==> config.mk <==
export PLATFORM = asap7
export DESIGN_NAME = time_of_day
export DESIGN_NICKNAME = d
export VERILOG_FILES = /design/src/rtl/time_of_day.sv
export SDC_FILE = /design/constraint.sdc
export NUM_CORES = 1
export LEC_CHECK = 0
export BUFFER_PORTS_ARGS = -buffer_cell BUFx4_ASAP7_75t_R
export CAP_MARGIN = 20
export CORE_AREA = 1 1 10.3 10.5
export CORNER = TC
export DETAILED_ROUTE_END_ITERATION = 10
export DIE_AREA = 0 0 11.3 11.5
export SYNTH_ARGS = -nofsm -noshare
export SYNTH_HDL_FRONTEND = slang
export SYNTH_SLANG_ARGS = --single-unit
==> constraint.sdc <==
# times in ps, capacitances in fF
create_clock -name clk1000 -period 310 [get_ports clk1000]
set_input_delay 46.5 -clock clk1000 [delete_from_list [all_inputs] [get_ports clk1000]]
set_output_delay 46.5 -clock clk1000 [all_outputs]
set_load 3 [all_outputs]
==> src/rtl/time_of_day.sv <==
// Time-of-day keeper: hour/minute/second driven by the 1 kHz tick, with per-field
// set buttons that act on release, plus second and midnight tick pulses.
module time_of_day #(
  parameter int TICKS_PER_SEC = 1000,
  parameter int RST_HOUR      = 0,
  parameter int RST_MIN       = 0,
  parameter int RST_SEC       = 0
) (
  input  logic       rst,
  input  logic       clk1000,
  input  logic       i_h,
  input  logic       d_h,
  input  logic       i_mi,
  input  logic       d_mi,
  input  logic       i_s,
  input  logic       d_s,
  output logic [4:0] hour,
  output logic [5:0] minute,
  output logic [5:0] second,
  output logic       sec_tick,
  output logic       day_tick
);

  localparam int SUB_W = (TICKS_PER_SEC > 1) ? $clog2(TICKS_PER_SEC) : 1;
  localparam logic [SUB_W-1:0] SUB_TERM = SUB_W'(TICKS_PER_SEC - 1);

  // Step a field by one in either direction, wrapping inside 0..maxv.
  // Both directions at once leave the value alone.
  function automatic logic [5:0] wrap_step(input logic [5:0] v, input logic [5:0] maxv,
                                           input logic up, input logic dn);
    logic [5:0] r;
    r = v;
    if (up && !dn)
      r = (v == maxv) ? 6'd0 : v + 6'd1;
    else if (dn && !up)
      r = (v == 6'd0) ? maxv : v - 6'd1;
    return r;
  endfunction

  logic [SUB_W-1:0] sub_cnt, sub_nxt;
  logic [5:0]       btn, btn_flag, rel;
  logic             rel_any, rel_sec, at_term;
  logic [4:0]       hour_nxt;
  logic [5:0]       min_nxt, sec_nxt, hour_w;
  logic             sec_tick_nxt, day_tick_nxt;

  assign btn     = {d_s, i_s, d_mi, i_mi, d_h, i_h};
  assign rel     = btn_flag & ~btn;
  assign rel_any = |rel;
  assign rel_sec = rel[4] | rel[5];
  assign at_term = (sub_cnt == SUB_TERM);

  // A release on the terminal count holds the counter there, deferring the
  // natural advance one cycle; a second adjust instead restarts the second.
  always_comb begin
    sub_nxt      = sub_cnt;
    hour_nxt     = hour;
    min_nxt      = minute;
    sec_nxt      = second;
    hour_w       = 6'd0;
    sec_tick_nxt = 1'b0;
    day_tick_nxt = 1'b0;
    if (rel_any) begin
      hour_w   = wrap_step({1'b0, hour}, 6'd23, rel[0], rel[1]);
      hour_nxt = hour_w[4:0];
      min_nxt  = wrap_step(minute, 6'd59, rel[2], rel[3]);
      sec_nxt  = wrap_step(second, 6'd59, rel[4], rel[5]);
      if (rel_sec)
        sub_nxt = '0;
      else if (!at_term)
        sub_nxt = sub_cnt + SUB_W'(1);
    end else if (at_term) begin
      sub_nxt      = '0;
      sec_tick_nxt = 1'b1;
      sec_nxt      = wrap_step(second, 6'd59, 1'b1, 1'b0);
      if (second == 6'd59) begin
        min_nxt = wrap_step(minute, 6'd59, 1'b1, 1'b0);
        if (minute == 6'd59) begin
          hour_w       = wrap_step({1'b0, hour}, 6'd23, 1'b1, 1'b0);
          hour_nxt     = hour_w[4:0];
          day_tick_nxt = (hour == 5'd23);
        end
      end
    end else begin
      sub_nxt = sub_cnt + SUB_W'(1);
    end
  end

  always_ff @(posedge clk1000 or negedge rst) begin
    if (!rst) begin
      sub_cnt  <= '0;
      btn_flag <= '0;
      hour     <= 5'(RST_HOUR);
      minute   <= 6'(RST_MIN);
      second   <= 6'(RST_SEC);
      sec_tick <= 1'b0;
      day_tick <= 1'b0;
    end else begin
      sub_cnt  <= sub_nxt;
      btn_flag <= btn;
      hour     <= hour_nxt;
      minute   <= min_nxt;
      second   <= sec_nxt;
      sec_tick <= sec_tick_nxt;
      day_tick <= day_tick_nxt;
    end
  end

endmodule

==> asap7_excerpts/config.mk <==
# Some lines of asap7/config.mk
# A value set with ?= is a default, which the design's own settings replace.
export DONT_USE_CELLS          = *x1p*_ASAP7* *xp*_ASAP7*
export DONT_USE_CELLS          += SDF* ICG*
export MIN_ROUTING_LAYER       ?= M2
export MIN_CLK_ROUTING_LAYER   ?= M4
export MAX_ROUTING_LAYER       ?= M7
==> asap7_excerpts/tech.lef <==
# Some lines of asap7/lef/asap7_tech_1x_201209.lef
LAYER M2
  TYPE ROUTING ;
  DIRECTION HORIZONTAL ;
  WIDTH 0.018 ;
  PITCH 0.045 0.036 ;
END M2
LAYER M3
  TYPE ROUTING ;
  DIRECTION VERTICAL ;
  PITCH 0.036 ;
  WIDTH 0.018 ;
END M3
LAYER M4
  TYPE ROUTING ;
  DIRECTION HORIZONTAL ;
  PITCH 0.048 ;
  WIDTH 0.024 ;
END M4
LAYER M5
  TYPE ROUTING ;
  DIRECTION VERTICAL ;
  PITCH 0.048 ;
  WIDTH 0.024 ;
END M5
LAYER M6
  TYPE ROUTING ;
  DIRECTION HORIZONTAL ;
  PITCH 0.064 ;
  WIDTH 0.032 ;
END M6
LAYER M7
  TYPE ROUTING ;
  DIRECTION VERTICAL ;
  PITCH 0.064 ;
  WIDTH 0.032 ;
  TYPE ROUTING ;
  DIRECTION VERTICAL ;
END M7
# Some lines of asap7/lef/asap7sc7p5t_28_R_1x_220121a.lef
SITE asap7sc7p5t
  CLASS CORE ;
  SIZE 0.054 BY 0.270 ;
END asap7sc7p5t
==> asap7_excerpts/setRC.tcl <==
# Some lines of asap7/setRC.tcl
# Resistance in kohm and capacitance in fF, per um of wire. Final timing uses extracted values instead.
set_layer_rc -layer M2 -resistance 4.62311E-02 -capacitance 1.84542E-01
set_layer_rc -layer M3 -resistance 3.63251E-02 -capacitance 1.53955E-01
set_layer_rc -layer M4 -resistance 2.03083E-02 -capacitance 1.89434E-01
set_layer_rc -layer M5 -resistance 1.93005E-02 -capacitance 1.71593E-01
set_layer_rc -layer M6 -resistance 1.18619E-02 -capacitance 1.76146E-01
set_layer_rc -layer M7 -resistance 1.25311E-02 -capacitance 1.47030E-01
set_wire_rc -signal -resistance 3.23151E-02 -capacitance 1.73323E-01
set_wire_rc -clock -resistance 5.13971E-02 -capacitance 1.44549E-01
==> asap7_excerpts/cells.lib <==
/* An excerpt, not the whole library; the values are those that the flow read. It holds, for a
   selection of cell families, the type with the most total area after synthesis of run 1. It also
   covers part of the worst setup path after synthesis of run 1. Some of that path's arcs have their
   delay table, in full. Units and nominal conditions, the same in each file, are given once.
   Everything else is left out. */
/* asap7/lib/NLDM/asap7sc7p5t_AO_RVT_TT_nldm_211120.lib.gz */
library (asap7sc7p5t_AO_RVT_TT_nldm_211120) {
  delay_model : table_lookup;
  capacitive_load_unit (1,ff);
  leakage_power_unit : "1pW";
  time_unit : "1ps";
  voltage_unit : "1V";
  input_threshold_pct_fall : 50;
  input_threshold_pct_rise : 50;
  nom_temperature : 25;
  nom_voltage : 0.7;
  output_threshold_pct_fall : 50;
  output_threshold_pct_rise : 50;
  slew_lower_threshold_pct_fall : 10;
  slew_lower_threshold_pct_rise : 10;
  slew_upper_threshold_pct_fall : 90;
  slew_upper_threshold_pct_rise : 90;
  operating_conditions (PVT_0P7V_25C) {
    process : 1;
    temperature : 25;
    voltage : 0.7;
  }
  cell (AO21x1_ASAP7_75t_R) {
    area : 0.08748;
    leakage_power () {
      value : 121.333;
    }
    pin (Y) {
      direction : output;
      function : "(A1 * A2) + (B)";
      max_capacitance : 46.08;
    }
    pin (A1) {
      direction : input;
      capacitance : 0.556025;
      rise_capacitance : 0.556025;
      fall_capacitance : 0.547479;
    }
    pin (A2) {
      direction : input;
      capacitance : 0.57002;
      rise_capacitance : 0.57002;
      fall_capacitance : 0.56961;
    }
    pin (B) {
      direction : input;
      capacitance : 0.570737;
      rise_capacitance : 0.56451;
      fall_capacitance : 0.570737;
    }
  }
}
/* asap7/lib/NLDM/asap7sc7p5t_OA_RVT_TT_nldm_211120.lib.gz */
library (asap7sc7p5t_OA_RVT_TT_nldm_211120) {
  cell (OA21x2_ASAP7_75t_R) {
    area : 0.10206;
    leakage_power () {
      value : 177.822;
    }
    pin (Y) {
      direction : output;
      function : "(A1 * B) + (A2 * B)";
      max_capacitance : 92.16;
    }
    pin (A1) {
      direction : input;
      capacitance : 0.554684;
      rise_capacitance : 0.547145;
      fall_capacitance : 0.554684;
    }
    pin (A2) {
      direction : input;
      capacitance : 0.584891;
      rise_capacitance : 0.583924;
      fall_capacitance : 0.584891;
    }
    pin (B) {
      direction : input;
      capacitance : 0.572654;
      rise_capacitance : 0.572654;
      fall_capacitance : 0.565111;
    }
  }
}
/* asap7/lib/NLDM/asap7sc7p5t_SEQ_RVT_TT_nldm_220123.lib */
library (asap7sc7p5t_SEQ_RVT_TT_nldm_220123) {
  lu_table_template (delay_template_7x7) {
    variable_1 : input_net_transition;
    variable_2 : total_output_net_capacitance;
  }
  cell (DFFASRHQNx1_ASAP7_75t_R) {
    area : 0.37908;
    leakage_power () {
      value : 288.555;
    }
    pin (QN) {
      direction : output;
      function : "IQN";
      max_capacitance : 46.08;
      timing () {
        related_pin : "CLK";
        timing_sense : non_unate;
        timing_type : rising_edge;
        cell_fall (delay_template_7x7) {
          index_1 ("5, 10, 20, 40, 80, 160, 320");
          index_2 ("0.72, 1.44, 2.88, 5.76, 11.52, 23.04, 46.08");
          values ( \
            "52.3163, 58.133, 67.2161, 80.6453, 102.26, 141.037, 216.121", \
            "54.0278, 59.8579, 68.9454, 82.3745, 103.994, 142.767, 217.848", \
            "57.3852, 63.2169, 72.3062, 85.7377, 107.359, 146.133, 221.215", \
            "63.0432, 68.8819, 77.9739, 91.4094, 113.046, 151.79, 226.828", \
            "71.2421, 77.1001, 86.1947, 99.6339, 121.274, 160.028, 235.072", \
            "82.509, 88.3227, 97.4044, 110.844, 132.466, 171.227, 246.26", \
            "97.6352, 103.419, 112.47, 125.896, 147.549, 186.348, 261.403" \
          );
        }
      }
    }
    pin (CLK) {
      direction : input;
      capacitance : 0.462899;
      rise_capacitance : 0.462899;
      fall_capacitance : 0.461096;
    }
    pin (D) {
      direction : input;
      capacitance : 0.561679;
      rise_capacitance : 0.561679;
      fall_capacitance : 0.558755;
    }
    pin (RESETN) {
      direction : input;
      capacitance : 0.73979;
      rise_capacitance : 0.73979;
      fall_capacitance : 0.737324;
    }
    pin (SETN) {
      direction : input;
      capacitance : 1.07945;
      rise_capacitance : 1.07724;
      fall_capacitance : 1.07945;
    }
    ff (IQN,IQNN) {
      clear : "!SETN";
      clocked_on : "CLK";
      next_state : "!D";
      preset : "!RESETN";
    }
  }
}
/* asap7/lib/NLDM/asap7sc7p5t_SIMPLE_RVT_TT_nldm_211120.lib.gz */
library (asap7sc7p5t_SIMPLE_RVT_TT_nldm_211120) {
  lu_table_template (delay_template_7x7_x1) {
    variable_1 : input_net_transition;
    variable_2 : total_output_net_capacitance;
  }
  cell (AND3x1_ASAP7_75t_R) {
    area : 0.08748;
    leakage_power () {
      value : 100.76;
    }
    pin (Y) {
      direction : output;
      function : "(A * B * C)";
      max_capacitance : 46.08;
    }
    pin (A) {
      direction : input;
      capacitance : 0.589755;
      rise_capacitance : 0.589102;
      fall_capacitance : 0.589755;
    }
    pin (B) {
      direction : input;
      capacitance : 0.553015;
      rise_capacitance : 0.553015;
      fall_capacitance : 0.541101;
    }
    pin (C) {
      direction : input;
      capacitance : 0.55229;
      rise_capacitance : 0.55229;
      fall_capacitance : 0.539277;
    }
  }
  cell (OR4x2_ASAP7_75t_R) {
    area : 0.11664;
    pin (Y) {
      direction : output;
      function : "(A) + (B) + (C) + (D)";
      max_capacitance : 92.16;
      timing () {
        related_pin : "D";
        timing_sense : positive_unate;
        timing_type : combinational;
        cell_fall (delay_template_7x7_x1) {
          index_1 ("5, 10, 20, 40, 80, 160, 320");
          index_2 ("1.44, 2.88, 5.76, 11.52, 23.04, 46.08, 92.16");
          values ( \
            "45.4296, 50.1401, 57.5439, 69.523, 90.2096, 128.554, 203.711", \
            "46.4845, 51.2015, 58.6112, 70.5957, 91.2721, 129.644, 204.758", \
            "48.3462, 53.0483, 60.4721, 72.4576, 93.1224, 131.505, 206.642", \
            "51.7087, 56.423, 63.8221, 75.8434, 96.5163, 134.886, 210.027", \
            "57.3003, 62.1038, 69.6292, 81.6375, 102.422, 140.747, 215.881", \
            "65.2709, 70.2597, 78.069, 90.4628, 111.522, 150.211, 225.392", \
            "78.0544, 83.3712, 91.613, 104.494, 126.104, 165.046, 240.467" \
          );
        }
      }
    }
    pin (A) {
      direction : input;
      capacitance : 0.594252;
      rise_capacitance : 0.594252;
      fall_capacitance : 0.593237;
    }
    pin (B) {
      direction : input;
      capacitance : 0.551577;
      rise_capacitance : 0.539858;
      fall_capacitance : 0.551577;
    }
    pin (C) {
      direction : input;
      capacitance : 0.548324;
      rise_capacitance : 0.536945;
      fall_capacitance : 0.548324;
    }
    pin (D) {
      direction : input;
      capacitance : 0.565738;
      rise_capacitance : 0.553435;
      fall_capacitance : 0.565738;
    }
  }
  cell (XNOR2x2_ASAP7_75t_R) {
    area : 0.16038;
    leakage_power () {
      value : 236.537;
    }
    pin (Y) {
      direction : output;
      function : "(A * B) + (!A * !B)";
      max_capacitance : 92.16;
    }
    pin (A) {
      direction : input;
      capacitance : 0.972655;
      rise_capacitance : 0.968393;
      fall_capacitance : 0.972655;
    }
    pin (B) {
      direction : input;
      capacitance : 0.940348;
      rise_capacitance : 0.940348;
      fall_capacitance : 0.83577;
    }
  }
}
# Cells and area after synthesis of run 1, for the excerpt's cell types
[synth_cells_by_type] cell_type="DFFASRHQNx1" n=35 area_um2=13.268
[synth_cells_by_type] cell_type="OA21x2" n=18 area_um2=1.837
[synth_cells_by_type] cell_type="AO21x1" n=18 area_um2=1.575
[synth_cells_by_type] cell_type="AND3x1" n=17 area_um2=1.487
[synth_cells_by_type] cell_type="XNOR2x2" n=8 area_um2=1.283
[synth_cells_by_type] cell_type="OR4x2" n=1 area_um2=0.117
[synth_cells_by_type] cell_type="types not in the excerpt (29)" n=142 area_um2=13.574
[synth_cells_by_type] cell_type="all cells" n=239 area_um2=33.140

# Cell delays on the worst setup path before layout of run 1
# No wires, ideal clock.
[synth_path_start] kind="register -> register" launch_clk_at_ps=0.0
[synth_arcs] cell_type="DFFASRHQNx1" arc="CLK->QN" edges="rise->fall" in_slew_ps=0.0 load_fF=1.20 cell_delay_ps=54.5 out_arrival_ps=54.5
[synth_arcs] cell_type="BUFx6f" arc="A->Y" edges="fall->fall" in_slew_ps=25.6 load_fF=5.99 cell_delay_ps=25.3 out_arrival_ps=79.8
[synth_arcs] cell_type="OR4x1" arc="C->Y" edges="fall->fall" in_slew_ps=11.9 load_fF=1.11 cell_delay_ps=39.6 out_arrival_ps=119.4
[synth_arcs] cell_type="OR3x1" arc="C->Y" edges="fall->fall" in_slew_ps=17.2 load_fF=1.65 cell_delay_ps=35.0 out_arrival_ps=154.5
[synth_arcs] cell_type="OR4x2" arc="D->Y" edges="fall->fall" in_slew_ps=19.0 load_fF=3.30 cell_delay_ps=53.9 out_arrival_ps=208.4
[synth_arcs] cell_type="OA211x2" arc="A2->Y" edges="fall->fall" in_slew_ps=24.1 load_fF=1.20 cell_delay_ps=36.5 out_arrival_ps=244.9
[synth_arcs] cell_type="BUFx6f" arc="A->Y" edges="fall->fall" in_slew_ps=14.8 load_fF=5.82 cell_delay_ps=21.7 out_arrival_ps=266.6
[synth_arcs] cell_type="OR4x1" arc="B->Y" edges="fall->fall" in_slew_ps=11.4 load_fF=0.40 cell_delay_ps=33.8 out_arrival_ps=300.4
[synth_arcs] cell_type="OA211x2" arc="C->Y" edges="fall->fall" in_slew_ps=11.9 load_fF=0.56 cell_delay_ps=36.8 out_arrival_ps=337.2
[synth_capture] t_arrival_ps=337.2 t_required_ps=301.5 slack_ps=-35.8

==> results.sh, run 1 <==
export IMPL_finalClockSkew_ps=5.35
export IMPL_seq_area_frac_synth_pct=40.0
export IMPL_finalSetupViolCount=0
export IMPL_dp_hpwl_um=488
export IMPL_min_period_ps=308
export IMPL_yosysWarnings=1
export IMPL_final_core_util_pct=50.7
export IMPL_post_drt_wl_per_cell_um=1.55
export IMPL_async_reset_ff_share_pct=100
export IMPL_slew_headroom_pct=72.9
export IMPL_grt_start_max_net_pins=36
export IMPL_num_antenna_cells=0
export IMPL_numCtsBuffers=5
export IMPL_final_cell_mix="DFFASRHQNx1, TIEHIx1, BUFx3"
export IMPL_grt_pass1_vias=2314
export IMPL_critPathBufInv=0
export IMPL_viasPerCell=6.20
export IMPL_grt_remaining_overflow=0
export IMPL_fmax_ghz=3.25
export IMPL_die_width_um=11.3
export IMPL_grt_pass1_wl_um=1040
export IMPL_period_share_pct=99.4
export IMPL_finalWirelength_um=633
export IMPL_use_m3_pct=12.0
export IMPL_ys_flop_type="DFFASRHQNx1"
export IMPL_cts_sinks=35
export IMPL_top_usage_layer="M2"
export IMPL_port_buffers=26
export IMPL_netlist_area_um2=33.1
export IMPL_cp_arrival_ps=346
export IMPL_rrSetupSlack_ps=2
export IMPL_rsz0062_at_grt="true"
export IMPL_power_density_nw_per_um2=14500
export IMPL_cp_start_kind="register"
export IMPL_firstDrtPassIters=4
export IMPL_slew_violations=0
export IMPL_syn_inst=239
export IMPL_core_area_um2=84.8
export IMPL_area_delta_synth_final_pct=29.8
export IMPL_clock_latency_ps=53
export IMPL_die_h_um=11.5
export IMPL_critical_path_class="register to register"
export IMPL_cts_buffer_depth=2
export IMPL_use_m2_pct=14.6
export IMPL_hold_viol=0
export IMPL_total_leakage_power_nw=32.9
export IMPL_place_ws_ps=-3.33
export IMPL_netlist_cell_type_count=35
export IMPL_pin_count=27
export IMPL_gp_congestion=0.522
export IMPL_drive_gt1_share_pct=40.6
export IMPL_start_util_pct=39.1
export IMPL_cap_violations=0
export IMPL_cts_root_buf="BUFx2"
export IMPL_finalPower_mw=0.625
export IMPL_end_kind="register"
export IMPL_slowest_stage="DFFASRHQNx1"
export IMPL_ys_ff_latch=35
export IMPL_drcViolationCount=0
export IMPL_cts_tree="built"
export IMPL_tightest_slew_ps=86.8
export IMPL_crit_path_max_fanout=5
export IMPL_clk_pin_slew_ps=35
export IMPL_layout_nets=347
export IMPL_rows=34
export IMPL_ir_drop_mv=3.41
export IMPL_h_tree_depth=2
export IMPL_rr_worst_depth=6
export IMPL_syn_avg_cell_area_um2=0.139
export IMPL_status="finished, final reports clean"
export IMPL_path_cells="OR4x1, OR3x1, OR4x2, OA33x2, OA22x2, XNOR2x2"
export IMPL_track_usage_pct=6.13
export IMPL_fin_ws_ps=1.91
export IMPL_drt_iter0_drc=63
export IMPL_ant_nets=0
export IMPL_hold_path_class="input pin to asynchronous set/reset pin"
export IMPL_route_vias_total=2528
export IMPL_die_area_um2=130
export IMPL_worst_path_stages=6
export IMPL_crit_family="simple AND/OR/NAND/NOR gates"
export IMPL_worstPathRequired_ps=348
export IMPL_grtUsagem4_pct=2.02
export IMPL_max_stage_delay_ps=66
[kinds of logic after synthesis]
kind of cell / Yosys count / share of synthesized area, %
AOI/OAI and AO/OA: 72 / 24.7
xor gates and xnor gates: 11 / 5.32
buffers and inverters: 31 / 5.10
DFF: 35 / 40.0
other: 1 / 0.132
and+or+nand+nor: 89 / 24.7
[power breakdown]
group	internal [mW]	switching, mW	total, mW
logic	0.189	0.172	0.361
clock network	0.0395	0.0464	0.0859
registers	0.152	0.0257	0.178
[per-stage QoR]
stage / hold slack [ps] / instance area [um2] / setup TNS (ps) / instances
floorplan: 25.3 / 34.6 / -47.2 / 273
global placement: 62.1 / 40.9 / 0 / 385
detailed placement: 62.5 / 40.9 / -6.74 / 385
CTS: 0.302 / 42.4 / -11.5 / 401
global route: 0.495 / 43.0 / -9.78 / 408
finish: 1.97 / 43.0 / 0 / 408
[synthesized netlist by cell type (3+ instances only)]
master       instances  area share [%]
DFFASRHQNx1         35              40
INVx1               24             3.2
AO21x1              18             4.8
OA21x2              18             5.5
AND3x1              17             4.5
OR3x1               14             3.7
NAND2x1             12             3.2
OR2x2               12             3.2
NOR2x1              11             2.9
OAI21x1             11             3.9
AND2x2              10             2.6
XNOR2x2              8             3.9
OR4x1                6             1.8
BUFx2                4            0.88
OA22x2               4             1.8
AO221x1              3             1.3
AOI21x1              3             1.1
OA211x2              3             1.1
OAI22x1              3             1.3
XOR2x2               3             1.5
[flip-flops by register name (all words and copies together), names as in the netlist]
name and cells:
day_tick 1, hour 5, sec_tick 1, sub_cnt 10
minute 6, second 6, btn_flag 6
[path summary, 6_finish.rpt]
check | from | end
worst max-delay path | second[0] | hour[2]
worst min-delay path | rst | sec_tick
worst max register to register | second[0] | hour[2]
worst min register to register | sub_cnt[5] | sub_cnt[5]
max in group asynchronous | rst | btn_flag[2]
min in group clk1000 | d_h | btn_flag[1]
[metal layers]
metal / up-vias / routed length [um] / part of all wire (%)
M1: 1008 / - / -
M2: 1412 / 264 / 42
M3: 92 / 310 / 49
M4: 16 / 46 / 7.3
M5: 0 / 12 / 1.9
M6: 0 / 0 / 0
M7: - / 0 / 0
[worst register-to-register path, stage by stage (launching register included)]
cell,delay [ps]
DFFASRHQNx1,66
OR4x1,45
OR3x1,34
OR4x2,50
OA33x2,42
OA22x2,28
XNOR2x2,28
[final cells by class]
cell class	instances	area, um2
repair buffers	65	6.15
clock buffers	7	0.714
inverters	25	1.12
multi-input cells	172	18.2
clock inverters	1	0.0875
tie cells	35	1.53
fillers	462	41.8
well taps	68	1.98
flip-flops and latches	35	13.3
[timing repair]
item                       in CTS  in global routing
pin swaps                       4                  2
setup endpoints to repair       7                 10
hold buffers                    5                  1
setup buffers                   3                  6
hold endpoints to repair        5                  1
resized for setup               2                  0
No activity file was read; power rests on OpenSTA's default activity.
==> run 2, diff against run 1 <==
--- a/config.mk
+++ b/config.mk
@@ -5,12 +5,13 @@
 export SDC_FILE = /design/constraint.sdc
 export NUM_CORES = 1
 export LEC_CHECK = 0
+export ABC_AREA = 1
 export BUFFER_PORTS_ARGS = -buffer_cell BUFx4_ASAP7_75t_R
 export CAP_MARGIN = 20
-export CORE_AREA = 1 1 10.3 10.5
+export CORE_AREA = 1 1 10.8 11
 export CORNER = TC
 export DETAILED_ROUTE_END_ITERATION = 10
-export DIE_AREA = 0 0 11.3 11.5
+export DIE_AREA = 0 0 11.8 12
 export SYNTH_ARGS = -nofsm -noshare
 export SYNTH_HDL_FRONTEND = slang
 export SYNTH_SLANG_ARGS = --single-unit
==> constraint.sdc (replaced) <==
# times in ps, capacitances in fF
create_clock -name clk1000 -period 350 [get_ports clk1000]
set_input_delay 52.5 -clock clk1000 [delete_from_list [all_inputs] [get_ports clk1000]]
set_output_delay 52.5 -clock clk1000 [all_outputs]
set_load 3 [all_outputs]
==> run 2 against run 1 <==
Net effect:
- clock power is 13% lower
- clock-buffer cell count did not move
- hold slack gained 2.6 ps
- largest cell class unchanged
- critical path depth rose by 2
- total power increased by 0.32%
==> results.sh, run 2 <==
export IMPL_status="finished, final reports clean"
export IMPL_core_area_um2=95.0
export IMPL_yosys_top_cells_count="INVx1, DFFASRHQNx1, NAND2x1"
export IMPL_syn_avg_cell_area_um2=0.136
export IMPL_start_util_pct=39.0
export IMPL_cts_tree="built"
export IMPL_ir_drop_mv=3.78
export IMPL_final_cell_mix="INVx1, DFFASRHQNx1, TIEHIx1"
export IMPL_drcViolationCount=0
export IMPL_drt_iter0_drc=16
export IMPL_fmax_ghz=3.21
export IMPL_worst_path_most_repeated_cell="OAI21x1"
export IMPL_tns_ps=0
export IMPL_cap_violations=0
export IMPL_cp_start_kind="register"
export IMPL_h_tree_depth=2
export IMPL_finalSetupViolCount=0
export IMPL_ys_flop_type="DFFASRHQNx1"
export IMPL_seq_area_frac_synth_pct=35.8
export IMPL_drive_gt1_share_pct=28.9
export IMPL_multiInputGateArea_um2=21.3
export IMPL_n_fill_cell=516
export IMPL_end_kind="register"
export IMPL_slew_violations=0
export IMPL_min_period_ps=312
export IMPL_fin_hold_ws_ps=4.58
export IMPL_clock_latency_ps=52
export IMPL_dp_hpwl_um=472
export IMPL_ant_nets=0
export IMPL_grt_start_max_net_pins=36
export IMPL_yosysMostFrequentCell="INVx1"
export IMPL_worstPathRequired_ps=383
export IMPL_tightest_slew_ps=86.9
export IMPL_synth_simple_area_share_pct=33.7
export IMPL_grt_remaining_overflow=0
export IMPL_finalClockSkew_ps=5.87
export IMPL_synth_adder_area_share_pct=0
export IMPL_synthTopCellsByArea="DFFASRHQNx1, XOR2x2, NAND2x1"
export IMPL_async_reset_ff_share_pct=100
export IMPL_postCtsSetupBuffers=0
export IMPL_die_area_um2=142
export IMPL_route_vias_total=2346
export IMPL_hold_viol=0
export IMPL_area_delta_synth_final_pct=19.3
export IMPL_ys_ff_latch=35
export IMPL_numCtsBuffers=5
export IMPL_final_common_cell="INVx1"
export IMPL_post_drt_wl_per_cell_um=1.42
export IMPL_crit_path_max_fanout=7
export IMPL_cp_arrival_ps=345
export IMPL_largest_register="sub_cnt"
export IMPL_num_antenna_cells=0
export IMPL_synthXorXnorAreaFrac_pct=8.73
export IMPL_port_buffers=26
export IMPL_firstDrtPassIters=2
export IMPL_slowest_stage="DFFASRHQNx1"
export IMPL_hold_path_class="input pin to register"
export IMPL_largest_reg_flops=10
export IMPL_clk_pin_slew_ps=34
export IMPL_cts_sinks=35
export IMPL_grt_pass1_wl_um=1020
export IMPL_slew_headroom_pct=72.8
export IMPL_synth_comb_area_leader="simple AND/OR/NAND/NOR gates"
export IMPL_pin_count=27
export IMPL_critical_path_class="register to register"
export IMPL_synth_top_area_cell="DFFASRHQNx1"
export IMPL_layout_nets=351
export IMPL_syn_inst=273
export IMPL_netlist_cell_type_count=30
export IMPL_max_stage_delay_ps=81
export IMPL_cts_buffer_depth=2
export IMPL_power_density_nw_per_um2=14200
export IMPL_rows=36
export IMPL_finalWirelength_um=588
export IMPL_grt_pass1_vias=2271
export IMPL_viasPerCell=5.65
export IMPL_final_core_util_pct=46.5
export IMPL_seqCellArea_um2=13.3
export IMPL_gp_congestion=0.531
export IMPL_cts_root_buf="BUFx2"
export IMPL_die_h_um=12
export IMPL_total_leakage_power_nw=29.6
export IMPL_yosysTopAreaCellShare_pct=35.8
export IMPL_synth_compound_area_share_pct=15.0
export IMPL_path_cells="NOR2x1, AND2x4, NAND3x2, OAI21x1, INVx3, NOR2x2, OAI21x1, NAND2x2"
export IMPL_rsz0062_at_grt="false"
export IMPL_track_usage_pct=5.50
export IMPL_period_share_pct=89.1
export IMPL_yosysWarnings=1
export IMPL_die_width_um=11.8
export IMPL_netlist_area_um2=37.1
[run 2: worst paths after layout]
| path | end | cells past startpoint | slack, ps | start |
|---|---|---|---|---|
| max | minute[5] | 8 | 38 | second[1] |
| min | btn_flag[5] | 1 | 5 | d_s |
| max reg2reg | minute[5] | 8 | 38 | second[1] |
| min reg2reg | minute[1] | 1 | 64 | minute[1] |
| max in group asynchronous | hour[1] | 1 | 310 | rst |
| min in group asynchronous | second[4] | 1 | 8 | rst |
[run 2: area by class of cell]
cell class / count / area share, %
tie: 35 / 3.46
tap: 72 / 4.75
multi-input combinational: 187 / 48.1
clock buffer: 7 / 1.68
sequential: 35 / 30.0
timing repair buffer: 30 / 6.73
inverter: 49 / 5.28
[run 2: metrics by stage]
stage               power, mW  area [um2]  setup slack [ps]  std cells
global route            0.655        44.2              22.1        415
CTS                     0.633        44.1              36.8        413
finish                  0.627        44.2              38.3        415
global placement        0.558        43.3              45.2        406
detailed placement      0.558        43.3              41.2        406
floorplan               0.483        38.5              61.1        307
[run 2: timing repair]
item | CTS | global route
hold buffers | 0 | 2
hold endpoints to repair | 0 | 2
gates resized for setup | 0 | 0
[run 2: report_power, final]
| group | switching, mW | internal, mW |
|---|---|---|
| Sequential | 0.0388 | 0.136 |
| Combinational | 0.196 | 0.182 |
| Clock | 0.0385 | 0.0360 |
[run 2: logic make-up after synthesis]
logic type | after synthesis
simple gates | 118
buf+inv | 50
compound gates | 49
flops | 35
xor+xnor | 20
other cells | 1
[run 2: critical path, delay by kind of cell, from the launching register on]
kind                   cells  cell delay (ps)
AO/OA/AOI/OAI              2               64
flip-flops                 1               81
buffers and inverters      1               22
AND/OR/NAND/NOR            5              123
[run 2: layer usage]
metal  vias to the layer above  wire length, um  GRT usage [%]
M6                           0                0              0
M5                           0               20           1.91
M3                          57              304           11.2
M2                        1314              235           12.0
M1                         953                -              -
M4                          22               27           1.80
M7                           -                0              0
==> run 3, diff against run 2 <==
==> constraint.sdc (replaced) <==
# times in ps, capacitances in fF
create_clock -name clk1000 -period 350 [get_ports clk1000]
set_input_delay 70 -clock clk1000 [delete_from_list [all_inputs] [get_ports clk1000]]
set_output_delay 70 -clock clk1000 [all_outputs]
set_load 3 [all_outputs]
==> run 3 against run 2 <==
Net effect:
- utilization is 0.092 points lower
- hold slack better by 19 ps
- sequential share of layout area is 0.059 points higher
- via count is 1.4% lower
- combinational power hardly changed
- maximum frequency is 0.61% higher
- routed wire length is 0.34% lower
- critical path depth stayed put
- clock-buffer cell count is 1 higher
- largest cell class unchanged
==> results.sh, run 3 (synthesized netlist as in run 2, its figures left out) <==
export IMPL_status="finished, final reports clean"
export IMPL_instances_no_fill=415
export IMPL_worstPathRequired_ps=389
export IMPL_grt_start_max_net_pins=36
export IMPL_fmax_ghz=3.23
export IMPL_viasPerCell=5.57
export IMPL_period_share_pct=88.5
export IMPL_hp_start="d_h"
export IMPL_dpl_cell_area_um2=43.4
export IMPL_post_drt_wl_per_cell_um=1.41
export IMPL_drive_gt1_share_pct=28.9
export IMPL_rows=36
export IMPL_fin_hold_ws_ps=23.6
export IMPL_die_area_um2=142
export IMPL_pin_count=27
export IMPL_route_vias_total=2312
export IMPL_cp_start_kind="register"
export IMPL_clock_latency_ps=52
export IMPL_die_h_um=12
export IMPL_tns_ps=0
export IMPL_design_area_um2=44.1
export IMPL_cts_root_buf="BUFx2"
export IMPL_dp_cells=407
export IMPL_cts_buffer_depth=2
export IMPL_end_kind="register"
export IMPL_cap_violations=0
export IMPL_crit_path_max_fanout=7
export IMPL_rrSetupSlack_ps=40
export IMPL_gp_congestion=0.497
export IMPL_cp_arrival_ps=349
export IMPL_drt_iter0_drc=31
export IMPL_finalPower_mw=0.620
export IMPL_r2r_start="second[1]"
export IMPL_postCtsSetupBuffers=0
export IMPL_start_util_pct=39.0
export IMPL_cts_sinks=35
export IMPL_place_ws_ps=29.9
export IMPL_area_delta_synth_final_pct=19.1
export IMPL_largest_register="sub_cnt"
export IMPL_ir_drop_mv=4.96
export IMPL_final_core_util_pct=46.5
export IMPL_grt_pass1_wl_um=1000
export IMPL_hold_viol=0
export IMPL_power_density_nw_per_um2=14100
export IMPL_slew_violations=0
export IMPL_finalClockSkew_ps=5.31
export IMPL_die_width_um=11.8
export IMPL_critical_path_class="register to register"
export IMPL_tightest_slew_ps=89.7
export IMPL_fin_ws_ps=40.2
export IMPL_total_leakage_power_nw=29.5
export IMPL_timing_rr_end="minute[5]"
export IMPL_num_antenna_cells=0
export IMPL_grt_pass1_vias=2242
export IMPL_core_area_um2=95.0
export IMPL_clk_pin_slew_ps=33
export IMPL_numCtsBuffers=5
export IMPL_rr_worst_depth=8
export IMPL_track_usage_pct=5.38
export IMPL_port_buffers=26
export IMPL_final_common_cell="INVx1"
export IMPL_n_fill_cell=520
export IMPL_dp_hpwl_um=472
export IMPL_cts_tree="built"
export IMPL_cts_hold_buf=0
export IMPL_finalWirelength_um=586
export IMPL_drcViolationCount=0
export IMPL_post_cts_resize_count=0
export IMPL_hold_path_class="input pin to register"
export IMPL_largest_reg_flops=10
export IMPL_ant_nets=0
export IMPL_grt_remaining_overflow=0
export IMPL_layout_nets=350
export IMPL_min_path_cells=1
export IMPL_rsz0062_at_grt="false"
export IMPL_min_period_ps=310
export IMPL_whs_endpoint="btn_flag[1]"
export IMPL_firstDrtPassIters=3
export IMPL_finalSetupViolCount=0
export IMPL_slew_headroom_pct=72.0
export IMPL_h_tree_depth=2
export IMPL_final_cell_mix="INVx1, DFFASRHQNx1, TIEHIx1"
==> run 3: how the worst max path moves through the flow <==
stage,cells past startpoint,end,startpoint
2_1_floorplan,8,minute[5],second[1]
3_3_place_gp,11,minute[5],d_s
3_5_place_dp,11,minute[5],d_s
4_1_cts,8,minute[5],second[1]
5_1_grt,8,minute[5],second[1]
6_report,8,minute[5],second[1]
==> run 3: layout make-up <==
class / instances / area, um2 / area share [%]
multi-input combinational: 187 / 21.3 / 48.2
sequential: 35 / 13.3 / 30.1
timing repair buffer: 29 / 2.92 / 6.61
inverter: 49 / 2.33 / 5.29
tap: 72 / 2.10 / 4.76
tie: 35 / 1.53 / 3.47
clock buffer: 8 / 0.714 / 1.62
==> run 3: critical path: stages (launching register included) <==
cell	delay, ps
DFFASRHQNx1	81
NOR2x1	34
AND2x4	29
NAND3x2	15
OAI21x1	41
INVx3	21
NOR2x2	32
OAI21x1	24
NAND2x2	16
==> run 3: report_power, final <==
part	internal [mW]	switching, mW	leakage, nW
sequential	0.136	0.0390	5.72
clock	0.0320	0.0381	0.784
combinational	0.182	0.193	23.0
total	0.350	0.270	29.5
==> run 3: per-layer routing <==
| layer | track usage (%) | share of wire [%] | wire length (um) |
|---|---|---|---|
| M2 | 11.7 | 40 | 233 |
| M3 | 11.2 | 52 | 306 |
| M4 | 1.63 | 4.6 | 27 |
| M5 | 1.71 | 3.1 | 18 |
| M6 | 0 | 0 | 0 |
| M7 | 0 | 0 | 0 |
